**src/rtl/div_unit.sv**
```systemverilog
// Iterative radix-2 restoring divider for RV32M DIV/DIVU/REM/REMU.
// One quotient bit per enabled cycle; sign fix-up when the result is loaded.
module div_unit #(
  parameter int XLEN  = 32,
  parameter int CNT_W = 6
) (
  input  logic            clk_i,
  input  logic            reset_i,
  input  logic            clk_en_i,
  input  logic            kill_i,
  input  logic            req_valid_i,
  output logic            req_ready_o,
  input  logic [1:0]      req_op_i,
  input  logic [XLEN-1:0] req_left_i,
  input  logic [XLEN-1:0] req_right_i,
  output logic            rsp_valid_o,
  input  logic            rsp_ready_i,
  output logic [XLEN-1:0] rsp_result_o
);

  typedef enum logic [1:0] {
    IDLE,
    BUSY,
    DONE
  } state_e;

  localparam logic [XLEN-1:0] MIN_NEG = {1'b1, {(XLEN-1){1'b0}}};

  state_e            state_q;
  logic [CNT_W-1:0]  cnt_q;
  logic              is_rem_q;
  logic              neg_q_q;
  logic              neg_r_q;
  logic [XLEN-1:0]   rem_q;
  logic [XLEN-1:0]   quo_q;
  logic [XLEN-1:0]   dsr_q;

  logic              sgn_op;
  logic              l_neg;
  logic              r_neg;
  logic [XLEN-1:0]   l_mag;
  logic [XLEN-1:0]   r_mag;
  logic              div_zero;
  logic              ovf;
  logic [XLEN-1:0]   spec_res;
  logic [XLEN:0]     sh;
  logic [XLEN:0]     diff;
  logic              ge;
  logic [XLEN-1:0]   rem_nx;
  logic [XLEN-1:0]   quo_nx;
  logic [XLEN-1:0]   fin_res;

  assign req_ready_o = (state_q == IDLE);

  always_comb begin
    sgn_op   = ~req_op_i[0];
    l_neg    = sgn_op & req_left_i[XLEN-1];
    r_neg    = sgn_op & req_right_i[XLEN-1];
    l_mag    = l_neg ? ('0 - req_left_i) : req_left_i;
    r_mag    = r_neg ? ('0 - req_right_i) : req_right_i;
    div_zero = (req_right_i == '0);
    ovf      = sgn_op && (req_left_i == MIN_NEG)
             && (req_right_i == '1);
    spec_res = '0;
    unique case (1'b1)
      div_zero && req_op_i[1]:  spec_res = req_left_i;
      div_zero && !req_op_i[1]: spec_res = '1;
      !div_zero && req_op_i[1]: spec_res = '0;
      default:                  spec_res = MIN_NEG;
    endcase
  end

  // Working remainder is one bit wider so the shifted value never overflows
  always_comb begin
    sh     = {rem_q, quo_q[XLEN-1]};
    diff   = sh - {1'b0, dsr_q};
    ge     = ~diff[XLEN];
    rem_nx = ge ? diff[XLEN-1:0] : sh[XLEN-1:0];
    quo_nx = {quo_q[XLEN-2:0], ge};
    if (is_rem_q)
      fin_res = neg_r_q ? ('0 - rem_nx) : rem_nx;
    else
      fin_res = neg_q_q ? ('0 - quo_nx) : quo_nx;
  end

  always_ff @(posedge clk_i) begin
    if (reset_i) begin
      state_q      <= IDLE;
      cnt_q        <= '0;
      is_rem_q     <= 1'b0;
      neg_q_q      <= 1'b0;
      neg_r_q      <= 1'b0;
      rem_q        <= '0;
      quo_q        <= '0;
      dsr_q        <= '0;
      rsp_valid_o  <= 1'b0;
      rsp_result_o <= '0;
    end else if (clk_en_i) begin
      if (kill_i) begin
        state_q     <= IDLE;
        rsp_valid_o <= 1'b0;
      end else begin
        unique case (state_q)
          IDLE: begin
            if (req_valid_i) begin
              is_rem_q <= req_op_i[1];
              neg_q_q  <= l_neg ^ r_neg;
              neg_r_q  <= l_neg;
              rem_q    <= '0;
              quo_q    <= l_mag;
              dsr_q    <= r_mag;
              if (div_zero || ovf) begin
                state_q      <= DONE;
                rsp_valid_o  <= 1'b1;
                rsp_result_o <= spec_res;
              end else begin
                state_q <= BUSY;
                cnt_q   <= CNT_W'(XLEN-1);
              end
            end
          end
          BUSY: begin
            rem_q <= rem_nx;
            quo_q <= quo_nx;
            if (cnt_q == '0) begin
              state_q      <= DONE;
              rsp_valid_o  <= 1'b1;
              rsp_result_o <= fin_res;
            end else begin
              cnt_q <= cnt_q - 1'b1;
            end
          end
          DONE: begin
            if (rsp_ready_i) begin
              state_q     <= IDLE;
              rsp_valid_o <= 1'b0;
            end
          end
          default: begin
            state_q     <= IDLE;
            rsp_valid_o <= 1'b0;
          end
        endcase
      end
    end
  end

endmodule
```
**config.mk**
```make
export PLATFORM = asap7
export DESIGN_NAME = div_unit
export DESIGN_NICKNAME = d
export VERILOG_FILES = /design/src/rtl/div_unit.sv
export SDC_FILE = /design/constraint.sdc
export NUM_CORES = 1
export LEC_CHECK = 0
export BUFFER_PORTS_ARGS = -buffer_cell BUFx4_ASAP7_75t_R
export CAP_MARGIN = 15
export CORE_AREA = 1.5 1.5 28 28.2
export CORNER = WC
export CTS_BUF_LIST = BUFx8_ASAP7_75t_R
export CTS_CLUSTER_DIAMETER = 10
export DETAILED_ROUTE_END_ITERATION = 10
export DIE_AREA = 0 0 29.5 29.7
export PLACE_DENSITY = 0.46
export SYNTH_ARGS = -nofsm -noshare
export SYNTH_HDL_FRONTEND = slang
export SYNTH_SLANG_ARGS = --single-unit
export TNS_END_PERCENT = 50
```
**constraint.sdc**
```tcl
# times in ps, capacitances in fF
create_clock -name clk_i -period 2200 [get_ports clk_i]
set_input_delay 440 -clock clk_i [delete_from_list [all_inputs] [get_ports clk_i]]
set_output_delay 440 -clock clk_i [all_outputs]
set_load 0.5 [all_outputs]
```
Yosys cells after proc, flatten, opt, wreduce, memory -nomap -nowiden
Index checks and enable logic that the tools add are counted.
Storage, ports and cells
  output and inout bits: 34
  bits in registers: 140
Operators by class
  reductions and logical operators: 18
  mux-type cells: 31
  add/sub/neg operators: 6
  eq/ne operators: 13
  bitwise gates (word level): 6
Operators with widths (number)
  32-bit 2-to-1 mux: 11
  32-bit case mux with 2 select lines: 3
  1-bit by 32-bit subtractor with 32-bit output (first input constant): 4
  32-bit case mux with 3 select lines: 1
  32-bit equality test (second input constant): 2
  33-bit by 32-bit subtractor with 33-bit output: 1
  32-bit zero test: 1
  6-bit 2-to-1 mux: 3
  6-bit case mux with 2 select lines: 1
  4-bit AND reduction: 3
  6-bit AND reduction: 2
  2-bit 2-to-1 mux: 5
  3-bit != test (second input constant): 3
  2-bit != test (second input constant): 4
  6-bit zero test: 1
  2-bit case mux with 3 select lines: 1
  6-bit by 1-bit subtractor with 6-bit output (second input constant): 1
  1-bit logical AND: 5
  1-bit 2-to-1 mux: 5
  5-bit AND reduction: 1
  3-bit by 2-bit != test with 1-bit output (second input constant): 1
  1-bit NOT: 3
  1-bit case mux with 3 select lines: 1
  1-bit bitwise AND: 2
  other kinds (8): 9

Depth between registers and ports, before layout
Gate-level depths: netlist of run 1.
  depth in word-level cells: 8
  gate-level depth with buffers: 19
  mapped depth without buffers: 16

Worst setup path after synthesis of run 1
OpenSTA, ideal clock, no wires.
  path kind: input -> register
  start: in req_left_i[3]
  end: reg rsp_result_o[31]
  cell stages on the path: 15
  path slack: 904.4 ps
  data arrival time: 1267.4 ps
  cell sequence: OR4x1 -> OR3x1 -> OR5x1 -> OR5x1 -> OR2x2 -> OR4x1 -> OR3x1 -> OR4x1 -> OA33x2 -> AO21x1 -> BUFx2 -> BUFx3 -> AO21x1 -> AOI21x1 -> OA21x2
Between the ends
  longest elaborated chain between the ends: 6
RTL lines
  start: declaration: RTL line 14  | input logic [XLEN-1:0] req_left_i,
  32-bit equality test: RTL line 62  | ovf = sgn_op && (req_left_i == MIN_NEG)
  1-bit logical AND: RTL line 62
  1-bit logical AND: RTL line 63  | && (req_right_i == '1);
  1-bit logical OR: RTL line 112  | if (div_zero || ovf) begin
  2-bit by 1-bit != test with 1-bit output (no line)
  6-bit AND reduction (no line)
  end signal: assignment: RTL line 115  | rsp_result_o <= spec_res;
  end signal: assignment: RTL line 128  | rsp_result_o <= fin_res;
  end: declaration: RTL line 18  | output logic [XLEN-1:0] rsp_result_o
Every way passes these cells.
A chain may end at the register's enable or synchronous reset.

Final worst setup path of run 1
  start: in req_left_i[0]
  end: reg rsp_result_o[25]
The elaborated chain is that of the path after synthesis.

==> results of run 1 <==
## layer usage
| metal | routed length, um | vias to the layer above | track usage | part of all wire |
|---|---|---|---|---|
| M3 | 2920 | 716 | 0.161 | 0.47 |
| M6 | 0 | 0 | 0 | 0 |
| M2 | 2750 | 9575 | 0.205 | 0.44 |
| M7 | 0 | - | 0 | 0 |
| M5 | 113 | 0 | 0.0151 | 0.018 |
| M1 | - | 6268 | - | - |
| M4 | 393 | 77 | 0.0200 | 0.064 |
## final timing paths
path              startpoint               end  slack (ps)
max            req_left_i[0]  rsp_result_o[25]         796
min          rsp_result_o[4]   rsp_result_o[4]          87
max reg2reg         dsr_q[0]  rsp_result_o[23]         898
min reg2reg  rsp_result_o[4]   rsp_result_o[4]          87
## registers in the layout (all words and copies together), names as in the netlist, 2 cells and up
register / count
dsr_q: 32
quo_q: 32
rem_q: 32
rsp_result_o: 32
cnt_q: 6
state_q: 2
## synth_stat cells (5+ instances only)
library cell	number	area share
NAND2x1_ASAP7_75t_R	118	0.049
AND5x1_ASAP7_75t_R	17	0.0095
BUFx3_ASAP7_75t_R	5	0.0021
XNOR2x2_ASAP7_75t_R	130	0.10
AO22x1_ASAP7_75t_R	24	0.015
AOI22x1_ASAP7_75t_R	12	0.0084
OR4x1_ASAP7_75t_R	26	0.013
OAI21x1_ASAP7_75t_R	36	0.020
OR5x1_ASAP7_75t_R	9	0.0050
AND3x1_ASAP7_75t_R	70	0.029
AO21x1_ASAP7_75t_R	120	0.050
NOR2x1_ASAP7_75t_R	43	0.018
OAI22x1_ASAP7_75t_R	16	0.011
AOI21x1_ASAP7_75t_R	31	0.017
DFFHQNx1_ASAP7_75t_R	140	0.20
OA31x2_ASAP7_75t_R	6	0.0063
XOR2x2_ASAP7_75t_R	36	0.028
AND4x1_ASAP7_75t_R	46	0.022
OA211x2_ASAP7_75t_R	123	0.069
OR2x2_ASAP7_75t_R	45	0.019
NAND3x1_ASAP7_75t_R	7	0.0054
AO32x1_ASAP7_75t_R	13	0.0073
BUFx2_ASAP7_75t_R	149	0.052
NOR3x1_ASAP7_75t_R	6	0.0046
OA21x2_ASAP7_75t_R	88	0.043
AO211x2_ASAP7_75t_R	8	0.0089
AOI211x1_ASAP7_75t_R	50	0.042
AOI221x1_ASAP7_75t_R	7	0.0068
INVx1_ASAP7_75t_R	109	0.023
OR3x1_ASAP7_75t_R	93	0.039
AND2x2_ASAP7_75t_R	133	0.056
AO221x1_ASAP7_75t_R	14	0.0098
MAJx2_ASAP7_75t_R	11	0.0069
## cell type report
type / count / area [um2] / share of cell area
Timing Repair Buffer: 127 / 12.4 / 0.0559
Clock inverter: 13 / 0.933 / 0.00421
Multi-Input combinational cell: 1347 / 152 / 0.686
Clock buffer: 19 / 3.32 / 0.0150
Tap cell: 246 / 7.17 / 0.0324
Inverter: 109 / 4.80 / 0.0217
Sequential cell: 140 / 40.9 / 0.184
## cell usage in the layout (no fill, tap or decap), types with 7 or more instances in the layout
cell	synthesis	final
NOR2x1_ASAP7_75t_R	43	43
OAI22x1_ASAP7_75t_R	16	16
NAND3x1_ASAP7_75t_R	7	7
BUFx4_ASAP7_75t_R	0	105
AO32x1_ASAP7_75t_R	13	13
OAI21x1_ASAP7_75t_R	36	36
OR2x2_ASAP7_75t_R	45	45
BUFx2_ASAP7_75t_R	149	19
AO21x1_ASAP7_75t_R	120	119
AO221x1_ASAP7_75t_R	14	14
XNOR2x2_ASAP7_75t_R	130	130
AND2x2_ASAP7_75t_R	133	133
BUFx8_ASAP7_75t_R	0	19
AOI211x1_ASAP7_75t_R	50	50
AND3x1_ASAP7_75t_R	70	70
OR3x1_ASAP7_75t_R	93	93
AND5x1_ASAP7_75t_R	17	17
OR4x1_ASAP7_75t_R	26	26
DFFHQNx1_ASAP7_75t_R	140	138
MAJx2_ASAP7_75t_R	11	11
OA211x2_ASAP7_75t_R	123	123
AO22x1_ASAP7_75t_R	24	24
AOI22x1_ASAP7_75t_R	12	12
OR5x1_ASAP7_75t_R	9	9
OA21x2_ASAP7_75t_R	88	88
INVx1_ASAP7_75t_R	109	110
AND4x1_ASAP7_75t_R	46	46
AOI221x1_ASAP7_75t_R	7	7
XOR2x2_ASAP7_75t_R	36	36
AOI21x1_ASAP7_75t_R	31	31
NAND2x1_ASAP7_75t_R	118	118
AO211x2_ASAP7_75t_R	8	8
## worst max-delay path, delay by kind of cell
kind                   cells  cell delay, ps
and+or+nand+nor           10             708
AOI/OAI and AO/OA          4             171
buffers and inverters      2             146
## metrics by stage
step                setup WS (ps)  hold WS, ps  utilization  area [um2]
floorplan                     904         82.5            -         209
global placement              720         85.5        0.310         217
detailed placement            712         85.9        0.310         217
CTS                           820         87.6        0.316         222
global route                  787         90.1        0.316         222
finish                        796         86.7        0.316         222
## where the power goes
part | leakage (nW) | total, W | internal [W] | switching [W]
registers | 365 | 0.0000679 | 0.0000633 | 0.00000421
clock network | 76.1 | 0.0000495 | 0.0000245 | 0.0000249
logic | 2540 | 0.000111 | 0.0000519 | 0.0000568
total | 2990 | 0.000229 | 0.000140 | 0.0000859
## logic make-up (layout without fill, tap and decap cells)
group,Yosys count,in the layout,synth area share
adder cells (fa/ha/maj),12,12,0.00789
buffers and inverters,263,268,0.0769
AND/OR/NAND/NOR,613,613,0.270
flip-flops,140,140,0.195
XOR/XNOR,166,166,0.127
AO/OA/AOI/OAI,556,556,0.323
==> summary by stage, run 1 <==
Status
The run finished with clean final reports.

Cells and area
The fraction of final layout cells sized beyond drive strength 1 is 0.427. Compared with the post-synthesis result, the final layout area differs by 6.03%. In the final design database the tool counted between 1,500 and 2,000 nets. The filler cells instantiated in the layout total 3,341.

The count of cells in the finished layout, fillers not included, comes to approximately 2,000. The number of antenna cells inserted is 0.

Setup path
The most common cell type on the critical path is OR4x1_ASAP7_75t_R. The biggest fanout along the worst timing path is 20. On the worst path, the slowest cell contributes a delay of 105 ps. The signal on the critical path passes through BUFx4 -> OR4x1 -> OR3x1 -> OR5x1 -> OR5x1 -> OR2x2 -> OR4x1 -> OR3x1 -> OR4x1 -> OA33x2 -> AND3x1 -> NOR2x1 -> BUFx2 -> OA211x2 -> AOI21x1 -> AOI21x1.

By startpoint and endpoint, the worst setup path is classified as in -> reg. The worst setup path is launched from a primary input. The slowest library cell on the worst path is BUFx2_ASAP7_75t_R. The worst-case reg-to-reg path depth is 16. The category of the worst setup path capture point is a register. The critical path required time is around 2300 ps. STA puts the critical path data arrival time at approximately 1500 ps.

Synthesis
The most used flip-flop cell after synthesis is DFFHQNx1_ASAP7_75t_R. The number of instances in the synthesized netlist is between 1,500 and 2,000. The synthesized design contains 140 register bits. The netlist area before placement is 209 um2. The mean instance size in the synthesized netlist is 0.119 um2. The share of flip-flops with an asynchronous set or reset after synthesis is 0. The number of warnings printed during yosys synthesis is 1. The share of the Yosys chip area taken by registers is 0.195.

The post-synthesis net count is 1,823. In this run, distinct cell masters in the synthesized netlist total 37.

CTS
The TritonCTS buffer count is 17. The clock net in this run drives a total of 140 sinks. The hold buffer count at CTS is 0. TritonCTS built the clock tree.

Counting along the longest clock path gives a buffer depth of 2. Post-CTS timing repair inserted 0 buffers for setup. After clock tree synthesis, the clock-pin slew on the worst setup and hold paths is around 26 ps. The tree is rooted in a BUFx8_ASAP7_75t_R. The H-tree depth is 4. The number of resized instances in the post-cts repair step is 0.

The insertion delay of the later-clocked pin in the worst-skew pair is between 90 and 100 ps.

Die
The area of the core is 700 um2. The overall die area is 876 um2. The die is just under 30 um wide. The height of the chip is between 20 and 30 um. The number of top-level design ports is about 110. The floorplan has 98 rows. For this configuration, the core starts out at a cell density of 0.298.

Timing
The count of endpoints failing hold in the final timing report is 0. Timing would allow up to slightly above 700 MHz. The number of pins with negative max-slew slack in the final report is 0.

Setup repair after global routing left no endpoint under its margin. The worst clock skew on the final layout is 6.60 ps. Setup violations remaining at the end of the flow were counted as 0. Of the available clock period, the critical path in the final layout requires 0.638. The worst relative slew slack is 0.134. The final total negative setup slack is 0 ps. The smallest clock period supported by the final layout is computed as between 1000 and 1500 ps. At the pin with the least slew margin, the transition time is roughly 280 ps.

Flow run
The tool flagged a number of max-cap violations equal to 0.

Global route
The via count of the first global-routing pass was approximately 15,000. Entering global routing, the biggest net connects 54 pins. The total congestion overflow is 0. The overall global routing resource usage is 0.0825. The first global-routing pass estimated between 8 and 9 mm of wire.

Power and ir drop
Summed over all cells, the static leakage comes to about 3000 nW. The completed layout was analyzed and its total power is between 0.0002 and 0.00025 W. Dividing total power by cell area gives a power density of roughly 1000 nW/um2. IR analysis of the VDD net gives a maximum drop of between 0.0004 and 0.0005 V.

Routing
The detailed-router iteration count before antenna repair is 4. Using the TritonRoute via totals, the vias-per-cell ratio works out to between 8 and 9. The sum of routed wire length over all layers is approximately 6.2 mm. The routed layout has roughly 17,000 vias. The routed wirelength normalized by instance count is 3.09 um. For this block, the initial DRC count from the detailed router was roughly 340. Once detail routing completed, the nets flagged for antenna violations numbered 0. After detailed routing, the number of remaining DRC violations is 0.

Placement
Routability-driven placement finished with a final weighted congestion of approximately 0.56. The number of placed instances, taps included is around 2,000. After legalization and detailed placement, the total HPWL measured ~4.6 mm. The count of buffers added on input and output ports is between 100 and 150.

Worst hold path
The path class of the tightest hold or removal check is reg -> reg. The worst hold path depth is 1.
(Power assumes the default switching activity.)
==> run 2: changes to the inputs <==
- clock period: 2200 -> 1445 ps (I/O delays scaled with it)
==> run 2 against run 1 <==
Effect of this change: cell area about the same; clock power increased by 43%; largest cell class unchanged; via count about the same; combinational power increased by 51%; critical endpoint is now rsp_result_o[1]; power increased by 50%; worst setup slack got worse by 570 ps; critical path type unchanged; first-iteration DRC count increased by 29%; global-route usage about the same; clock-buffer cell count decreased by 1; routed wire length decreased by 0.81%; worst hold slack got worse by 0.23 ps; sequential share of layout area about the same.
==> summary by stage, run 2 (same netlist as run 1, synthesis figures left out) <==
Placement
The number of placed instances, taps included is 1,972 (was 1,969). The half-perimeter wire length of the detailed placement result came to 4.65 mm (was 4.64 mm). The count of buffers inserted at the top-level ports is 105 (unchanged). The weighted congestion at the end of routability-driven global placement is 0.575 (was 0.565).

CTS
The hold buffer count at CTS is 0 (unchanged). The TritonCTS clock tree is built (unchanged). The CTS root buffer is BUFx8_ASAP7_75t_R (unchanged). The clock transition at the register clock pins on the worst setup and hold paths after CTS was 23 ps (was 26 ps). The H-tree depth is 4 (unchanged). The number of buffers inserted to repair setup after CTS is 0 (unchanged). The TritonCTS buffer count is 17 (unchanged). The insertion delay of the later-clocked pin in the worst-skew pair is 100 ps (was 99 ps).

The number of resized instances in the post-cts repair step came to 0 (unchanged). The number of sinks handled by clock tree synthesis came to 140 (unchanged). The maximum buffer depth of the clock tree came to 2 (unchanged).

Routing
The sum of routed wire length over all layers is 6.13 mm (was 6.18 mm). The number of vias in the routed layout is 16,600 (about the same). The residual antenna-violating net count after detailed routing is 0 (unchanged). The DRC violation total after the first TritonRoute iteration is 433 (was 336). The routed wirelength normalized by instance count came to 3.06 um (was 3.09 um). The routed length on M3 is 2.92 mm (about the same).

The routed via count divided by cell count is 8.30 (was 8.31). The detailed-router iteration count before antenna repair is 5 (was 4). The wire length the detailed router placed on M2 is 2.70 mm (was 2.75 mm). The routed length on M4 is 402 um (was 393 um).

The detailed-route DRC error count is 0 (unchanged).

Setup path
The slowest library cell on the worst path is NOR2x1_ASAP7_75t_R (was BUFx2_ASAP7_75t_R). The family with the most delay on the worst path is simple AND/OR/NAND/NOR gates (unchanged). The startpoint kind of the worst setup timing path is a primary input (unchanged). The category of the worst setup path capture point is a register (unchanged). The most common cell type on the critical path is OR4x1_ASAP7_75t_R (unchanged).

The critical path required time is 1526 ps (was 2268 ps). The data arrival time of the worst path is 1305 ps (was 1472 ps). Cell breakdown of the critical path: BUFx4 -> OR4x1 -> OR3x1 -> OR5x1 -> OR5x1 -> OR2x2 -> OR4x1 -> OR3x1 -> OR4x1 -> OA33x2 -> AND3x1 -> NOR2x1 -> BUFx2 -> OA211x2 -> AOI211x1 (was BUFx4 -> OR4x1 -> OR3x1 -> OR5x1 -> OR5x1 -> OR2x2 -> OR4x1 -> OR3x1 -> OR4x1 -> OA33x2 -> AND3x1 -> NOR2x1 -> BUFx2 -> OA211x2 -> AOI21x1 -> AOI21x1). The longest individual stage delay on the worst path is 99 ps (was 105 ps). The critical path buffer and inverter count is 2 (unchanged). The biggest fanout along the worst timing path is 19 (was 20). The type of the worst setup path is in -> reg (unchanged).

Timing
The transition time of the tightest slew-check pin is 264 ps (was 277 ps). The worst relative slew slack was 0.176 (was 0.134). The worst clock skew on the final layout came to 6.64 ps (was 6.60 ps). The final count of negative-setup-slack endpoints came to 0 (unchanged). The count of endpoints failing hold in the final timing report is 0 (unchanged). In the finished design, the share of the clock period the worst path needs comes to 0.847. The final total negative setup slack was 0 ps (unchanged).

RSZ-0062 raised after global routing: false (unchanged). The number of pins with negative max-slew slack in the final report is 0 (unchanged). Based on the critical path, the design can be clocked at up to 817 MHz. The final critical delay including setup and external delays is about 1200 ps.

Cells and area
The number of nets at the end of the flow is 1,818 (was 1,815). The fraction of final layout cells sized beyond drive strength 1 is 0.426 (was 0.427). The number of antenna cells inserted was 0 (unchanged).

The commonest non-fill, non-tap cell in the layout is DFFHQNx1_ASAP7_75t_R (unchanged). The filler cell count is 3,393 (was 3,341). Highest-count cells in the layout ignoring fill and taps: DFFHQNx1_ASAP7_75t_R (138), AND2x2_ASAP7_75t_R (133), XNOR2x2_ASAP7_75t_R (130), OA211x2_ASAP7_75t_R (123), AO21x1_ASAP7_75t_R (119) (unchanged).

The area growth from synthesis to final layout came to 6.01% (was 6.03%). The number of standard cells in the layout, taps in and fillers out is 2,004 (was 2,001).

Die
The number of top-level design ports is 106 (unchanged). The area of the core is 700 um2 (unchanged). The initial core utilization is 0.298 (unchanged). The height of the chip is 29.7 um (unchanged). The overall die area is 876 um2 (unchanged).

The total number of placement rows came to 98 (unchanged). The die outline width is 29.5 um (unchanged).

Global route
The total congestion overflow is 0 (unchanged). The via count of the first global-routing pass is 14,700 (was 14,600). The overall global routing resource usage is 0.0822 (was 0.0825). The largest net degree at the start of global routing is 66 (was 54). The first-pass GRT wire length is 8.93 mm (was 8.94 mm).

Status
Outcome: finished clean (unchanged).

Flow run
The count of max-cap constraint violations is 0 (unchanged).

Power and ir drop
The leakage power summed over all cells is 2980 nW (was 2990 nW). The total power per unit cell area came to 1550 nW/um2 (was 1030 nW/um2). The highest ir drop seen on vdd is 0.000717 V (was 0.000458 V).

Worst hold path
The type of the tightest min-delay check is reg -> reg (unchanged).
==> run 2: area by class of cell <==
type / instances / area (um2) / share of cell area
clock buffer: 18 / 3.15 / 0.0142
clock inverter: 14 / 0.802 / 0.00362
sequential: 140 / 40.9 / 0.184
timing repair buffer: 130 / 12.7 / 0.0571
multi-input combinational: 1347 / 152 / 0.687
inverter: 109 / 4.80 / 0.0217
tap: 246 / 7.17 / 0.0324
==> run 2: final timing paths <==
kind,startpoint,end,slack (ps),depth (start not counted)
worst min register to register,rsp_result_o[4],rsp_result_o[4],86,1
worst max register to register,dsr_q[0],rsp_result_o[25],246,18
worst min-delay path,rsp_result_o[4],rsp_result_o[4],86,1
worst max-delay path,req_left_i[0],rsp_result_o[1],221,15
==> run 2: worst reg2reg max path, stage by stage (launching register included) <==
cell and delay (ps):
DFFHQNx1_ASAP7_75t_R 108, INVx1_ASAP7_75t_R 39, AND2x2_ASAP7_75t_R 43, FAx1_ASAP7_75t_R 38
MAJx2_ASAP7_75t_R 58, MAJx2_ASAP7_75t_R 48, AO221x1_ASAP7_75t_R 64, AOI211x1_ASAP7_75t_R 27
BUFx2_ASAP7_75t_R 63, OA21x2_ASAP7_75t_R 87, XNOR2x2_ASAP7_75t_R 107, BUFx2_ASAP7_75t_R 91
AND2x2_ASAP7_75t_R 60, OR4x1_ASAP7_75t_R 59, OR4x1_ASAP7_75t_R 72, OR5x1_ASAP7_75t_R 85
AO22x1_ASAP7_75t_R 44, OR3x1_ASAP7_75t_R 57, AOI21x1_ASAP7_75t_R 22
==> run 2: per-stage QoR <==
step	utilization	worst slack [ps]	hold slack [ps]	instance area, um2	total power [W]
6_report	0.316	221	86.4	221	0.000342
5_1_grt	0.316	205	90.4	221	0.000355
4_1_cts	0.316	231	87.4	221	0.000344
3_5_place_dp	0.311	121	86.0	218	0.000274
3_3_place_gp	0.311	128	88.1	218	0.000274
2_1_floorplan	-	300	82.5	209	0.000247
==> run 2: power breakdown <==
part	total [W]	internal, W	leakage (nW)	switching (W)
combinational	0.000168	0.0000794	2550	0.0000863
clock	0.0000709	0.0000349	69.0	0.0000360
sequential	0.000103	0.0000965	365	0.00000643
total	0.000342	0.000211	2980	0.000129
==> run 2: routing by layer <==
| metal | share of wire | track usage |
|---|---|---|
| M2 | 0.44 | 0.203 |
| M3 | 0.48 | 0.162 |
| M4 | 0.066 | 0.0198 |
| M5 | 0.017 | 0.0147 |
| M6 | 0 | 0 |
| M7 | 0 | 0 |
==> run 3: changes to the inputs <==
- ABC_AREA: unset -> 1
- CORE_AREA: 1.5 1.5 28 28.2 -> 1.5 1.5 29.4 29.6
- DIE_AREA: 0 0 29.5 29.7 -> 0 0 30.9 31.1
- clock period: 1445 -> 1150 ps (I/O delays scaled with it)
==> run 3 against run 2 <==
Effect of this change: cell area up 13%; largest cell class unchanged; global-route usage up 0.47 points; worst hold slack better by 6.4 ps; clock-buffer cell count unchanged; via count up 9.3%; core utilization up 0.55 points; sequential power up 24%; clock power up 42%; synthesized cell count up 21%; non-clock buffer count up 7.
==> summary by stage, run 3 <==
Cells and area
The area growth from synthesis to final layout is 7.89% (was 6.01%). The area of the multi-input gates is 172 um2 (was 152 um2). Highest-count cells in the layout ignoring fill and taps: NOR2x1_ASAP7_75t_R (287), AOI21x1_ASAP7_75t_R (252), INVx1_ASAP7_75t_R (228), NAND2x1_ASAP7_75t_R (219), AO21x1_ASAP7_75t_R (187) (was DFFHQNx1_ASAP7_75t_R (138), AND2x2_ASAP7_75t_R (133), XNOR2x2_ASAP7_75t_R (130), OA211x2_ASAP7_75t_R (123), AO21x1_ASAP7_75t_R (119)). The commonest non-fill, non-tap cell in the layout is NOR2x1_ASAP7_75t_R (was DFFHQNx1_ASAP7_75t_R). The filler cell count is 3,866 (was 3,393). The final core area utilization is 0.322 (was 0.316). The number of antenna cells inserted is 0 (unchanged). The fraction of final layout cells sized beyond drive strength 1 was 0.245 (was 0.426). The sequential standard cell area was 40.9 um2 (about the same). The number of nets at the end of the flow is 2,240 (was 1,818).

Synthesis
The number of instances in the synthesized netlist came to 2,112 (was 1,750). The number of warnings printed during yosys synthesis is 1 (unchanged). The post-synthesis net count came to 2,185 (was 1,823).

The mean instance size in the synthesized netlist is 0.109 um2 (was 0.119 um2). The post-synthesis sequential area ratio is 0.177 (was 0.195). The share of flip-flops with an asynchronous set or reset after synthesis is 0 (unchanged).

The area share of the leading cell type in the synthesized netlist came to 0.177 (was 0.195). The netlist area before placement was 231 um2 (was 209 um2). The synthesized flop and latch total was 140 (unchanged). Top post-synthesis cells by area: DFFHQNx1_ASAP7_75t_R (18%), AOI21x1_ASAP7_75t_R (13%), NOR2x1_ASAP7_75t_R (11%), XOR2x2_ASAP7_75t_R (8.3%), NAND2x1_ASAP7_75t_R (8.3%) (was DFFHQNx1_ASAP7_75t_R (20%), XNOR2x2_ASAP7_75t_R (10%), OA211x2_ASAP7_75t_R (6.9%), AND2x2_ASAP7_75t_R (5.6%), BUFx2_ASAP7_75t_R (5.2%)). The most used standard cell by instance count after synthesis is NOR2x1_ASAP7_75t_R (was BUFx2_ASAP7_75t_R).

The number of distinct library cell variants in the gate-level netlist after synthesis is 36 (was 37). The most used flip-flop cell after synthesis is DFFHQNx1_ASAP7_75t_R (unchanged). Ranking of synthesized cells by instance count: NOR2x1_ASAP7_75t_R (287), AOI21x1_ASAP7_75t_R (252), INVx1_ASAP7_75t_R (234) (was BUFx2_ASAP7_75t_R (149), DFFHQNx1_ASAP7_75t_R (140), AND2x2_ASAP7_75t_R (133)). The cell type contributing the most total cell area after synthesis is DFFHQNx1_ASAP7_75t_R (unchanged).

Global route
The largest net degree at the start of global routing came to 66 (unchanged). The via count of the first global-routing pass was 16,300 (was 14,700). The first-pass GRT wire length is 10.2 mm (was 8.93 mm). The overall global routing resource usage was 0.0869 (was 0.0822). The total congestion overflow is 0 (unchanged).

Routing
The routed via count divided by cell count is 7.46 (was 8.30). The DRC violation total after the first TritonRoute iteration is 234 (was 433). The number of vias in the routed layout is 18,200 (was 16,600). The routed wirelength normalized by instance count is 2.87 um (was 3.06 um). The detailed-router iteration count before antenna repair came to 4 (was 5). The sum of routed wire length over all layers came to 7.00 mm (was 6.13 mm).

The detailed-route DRC error count is 0 (unchanged). The residual antenna-violating net count after detailed routing is 0 (unchanged).

CTS
The number of buffers inserted to repair setup after CTS was 0 (unchanged). The TritonCTS buffer count is 17 (unchanged). The number of sinks handled by clock tree synthesis came to 140 (unchanged).

The CTS root buffer is BUFx8_ASAP7_75t_R (unchanged). The insertion delay of the later-clocked pin in the worst-skew pair was 101 ps (was 100 ps). The hold buffer count at CTS is 0 (unchanged). The clock transition at the register clock pins on the worst setup and hold paths after CTS is 26 ps (was 23 ps). The TritonCTS clock tree was built (unchanged).

The number of resized instances in the post-cts repair step is 0 (unchanged). The H-tree depth is 4 (unchanged). The maximum buffer depth of the clock tree is 2 (unchanged).

Power and ir drop
The internal power of the cells is 0.000287 W (was 0.000211 W). The leakage power summed over all cells is 3360 nW (was 2980 nW). The clock group share of total power came to 0.187 (was 0.207).

The proportion of total power due to net switching is 0.463 (was 0.376). The power spent charging and discharging nets is 0.000250 W (was 0.000129 W). The total power per unit cell area is 2170 nW/um2 (was 1550 nW/um2).

The post-route total power is 0.000540 W (was 0.000342 W). The highest ir drop seen on vdd is 0.000790 V (was 0.000717 V). The relative contribution of combinational cells to total power came to 0.576 (was 0.491).

The sequential power share is 0.238 (was 0.302).

Flow run
The count of max-cap constraint violations is 0 (unchanged).

Die
The total number of placement rows is 103 (was 98). The number of top-level design ports came to 106 (unchanged). The overall die area is 961 um2 (was 876 um2). The height of the chip is 31.1 um (was 29.7 um). The initial core utilization is 0.298 (about the same). The area of the core is 775 um2 (was 700 um2). The die outline width was 30.9 um (was 29.5 um).

Timing
The worst clock skew on the final layout was 8.40 ps (was 6.64 ps). The number of pins with negative max-slew slack in the final report is 0 (unchanged). The final total negative setup slack is 0 ps (unchanged). The worst relative slew slack is 0.199 (was 0.176). RSZ-0062 raised after global routing: false (unchanged). The count of endpoints failing hold in the final timing report is 0 (unchanged).

For this run, the top clock speed supported by timing is 962 MHz. Dividing the final minimum period by the clock period gives 0.904. The transition time of the tightest slew-check pin is 256 ps (was 264 ps). The worst path in the final design needs a cycle of between 1000 and 1500 ps, including I/O delays and setup.

The final count of negative-setup-slack endpoints came to 0 (unchanged).

Placement
The half-perimeter wire length of the detailed placement result is 5.68 mm (was 4.65 mm). The weighted congestion at the end of routability-driven global placement came to 0.600 (was 0.575). The count of buffers inserted at the top-level ports is 105 (unchanged).

Setup path
The type of the worst setup path is reg -> reg (was in -> reg). The critical path required time is 1225 ps (was 1526 ps). The data arrival time of the worst path is 1114 ps (was 1305 ps). The category of the worst setup path capture point is a register (unchanged).

The startpoint kind of the worst setup timing path is a register (was primary input). The biggest fanout along the worst timing path was 16 (was 19).

Worst hold path
The type of the tightest min-delay check is reg -> reg (unchanged).

Status
Outcome: finished clean (unchanged).
run 3: changes by cell type in the layout (fill, tap and decap cells not counted), sizes merged, moves of 67 or more:
| cell | before | now |
|---|---|---|
| NOR2 | 43 | 297 |
| AOI21 | 31 | 252 |
| OAI21 | 36 | 164 |
| INV | 123 | 249 |
| OA211 | 123 | 4 |
| NAND2 | 118 | 225 |
| XNOR2 | 130 | 26 |
| XOR2 | 36 | 120 |
| AO21 | 120 | 187 |
run 3: stage by stage:
| step | cells | hold slack, ps | instance area (um2) | worst slack (ps) |
|---|---|---|---|---|
| finish | 2438 | 92.8 | 249 | 111 |
| CTS | 2438 | 94.0 | 249 | 118 |
| global placement | 2406 | 92.9 | 244 | 91.4 |
| global route | 2438 | 94.7 | 249 | 63.1 |
| detailed placement | 2406 | 93.7 | 244 | 83.5 |
| floorplan | 2112 | 88.7 | 231 | 227 |
run 3: worst paths after layout:
kind	start	to	slack [ps]	depth (start not counted)
hold reg to reg	cnt_q[1]	cnt_q[1]	93	1
setup reg to reg	quo_q[31]	rsp_result_o[30]	111	21
setup / recovery	quo_q[31]	rsp_result_o[30]	111	21
hold / removal	cnt_q[1]	cnt_q[1]	93	1
run 3: routing by layer:
metal | track usage | wire [um] | vias up
M1 | - | - | 7057
M2 | 0.211 | 3070 | 10300
M3 | 0.173 | 3350 | 787
M4 | 0.0238 | 483 | 87
M5 | 0.0134 | 106 | 4
M6 | 0 | 1 | 0
M7 | 0 | 0 | -
run 3: layout make-up:
cell class                 instances  area share
multi-input combinational       1634       0.690
clock inverter                    14     0.00713
sequential                       140       0.164
timing repair buffer             137      0.0542
clock buffer                      18      0.0126
tap                              258      0.0302
inverter                         237      0.0423
run 3: cell families (layout without fill, tap and decap cells):
| group | after synthesis | count (layout) | synth area share |
|---|---|---|---|
| DFF | 140 | 140 | 0.177 |
| buffers and inverters | 338 | 406 | 0.0792 |
| AOI/OAI and AO/OA | 711 | 711 | 0.331 |
| xor gates and xnor gates | 146 | 146 | 0.101 |
| adders and majority gates | 2 | 2 | 0.00145 |
| and+or+nand+nor | 775 | 775 | 0.310 |
run 3: worst max-delay path: stages, from the launching register on:
cell and delay, ps:
DFFHQNx1_ASAP7_75t_R 106, INVx1_ASAP7_75t_R 47, NOR2x1_ASAP7_75t_R 30, FAx1_ASAP7_75t_R 63, NAND2x1_ASAP7_75t_R 29, AOI21x1_ASAP7_75t_R 38, NAND2x1_ASAP7_75t_R 22, AOI21x1_ASAP7_75t_R 21
OAI21x1_ASAP7_75t_R 31, NAND3x1_ASAP7_75t_R 127, BUFx5_ASAP7_75t_R 103, AOI21x1_ASAP7_75t_R 38, NOR2x2_ASAP7_75t_R 40, NOR2x1_ASAP7_75t_R 39, NAND2x1_ASAP7_75t_R 47, INVx2_ASAP7_75t_R 30
NAND3x1_ASAP7_75t_R 50, OAI21x1_ASAP7_75t_R 31, AND2x2_ASAP7_75t_R 46, OAI21x1_ASAP7_75t_R 20, NAND2x1_ASAP7_75t_R 18, AOI21x1_ASAP7_75t_R 22
run 3: power by group through the flow:
stage | clock [W] | sequential, W | combinational, W
3_3_place_gp | 0 | 0.000132 | 0.000311
4_1_cts | 0.000103 | 0.000128 | 0.000312
5_1_grt | 0.000108 | 0.000129 | 0.000326
2_1_floorplan | 0 | 0.000130 | 0.000265
6_report | 0.000101 | 0.000128 | 0.000311
3_5_place_dp | 0 | 0.000132 | 0.000311
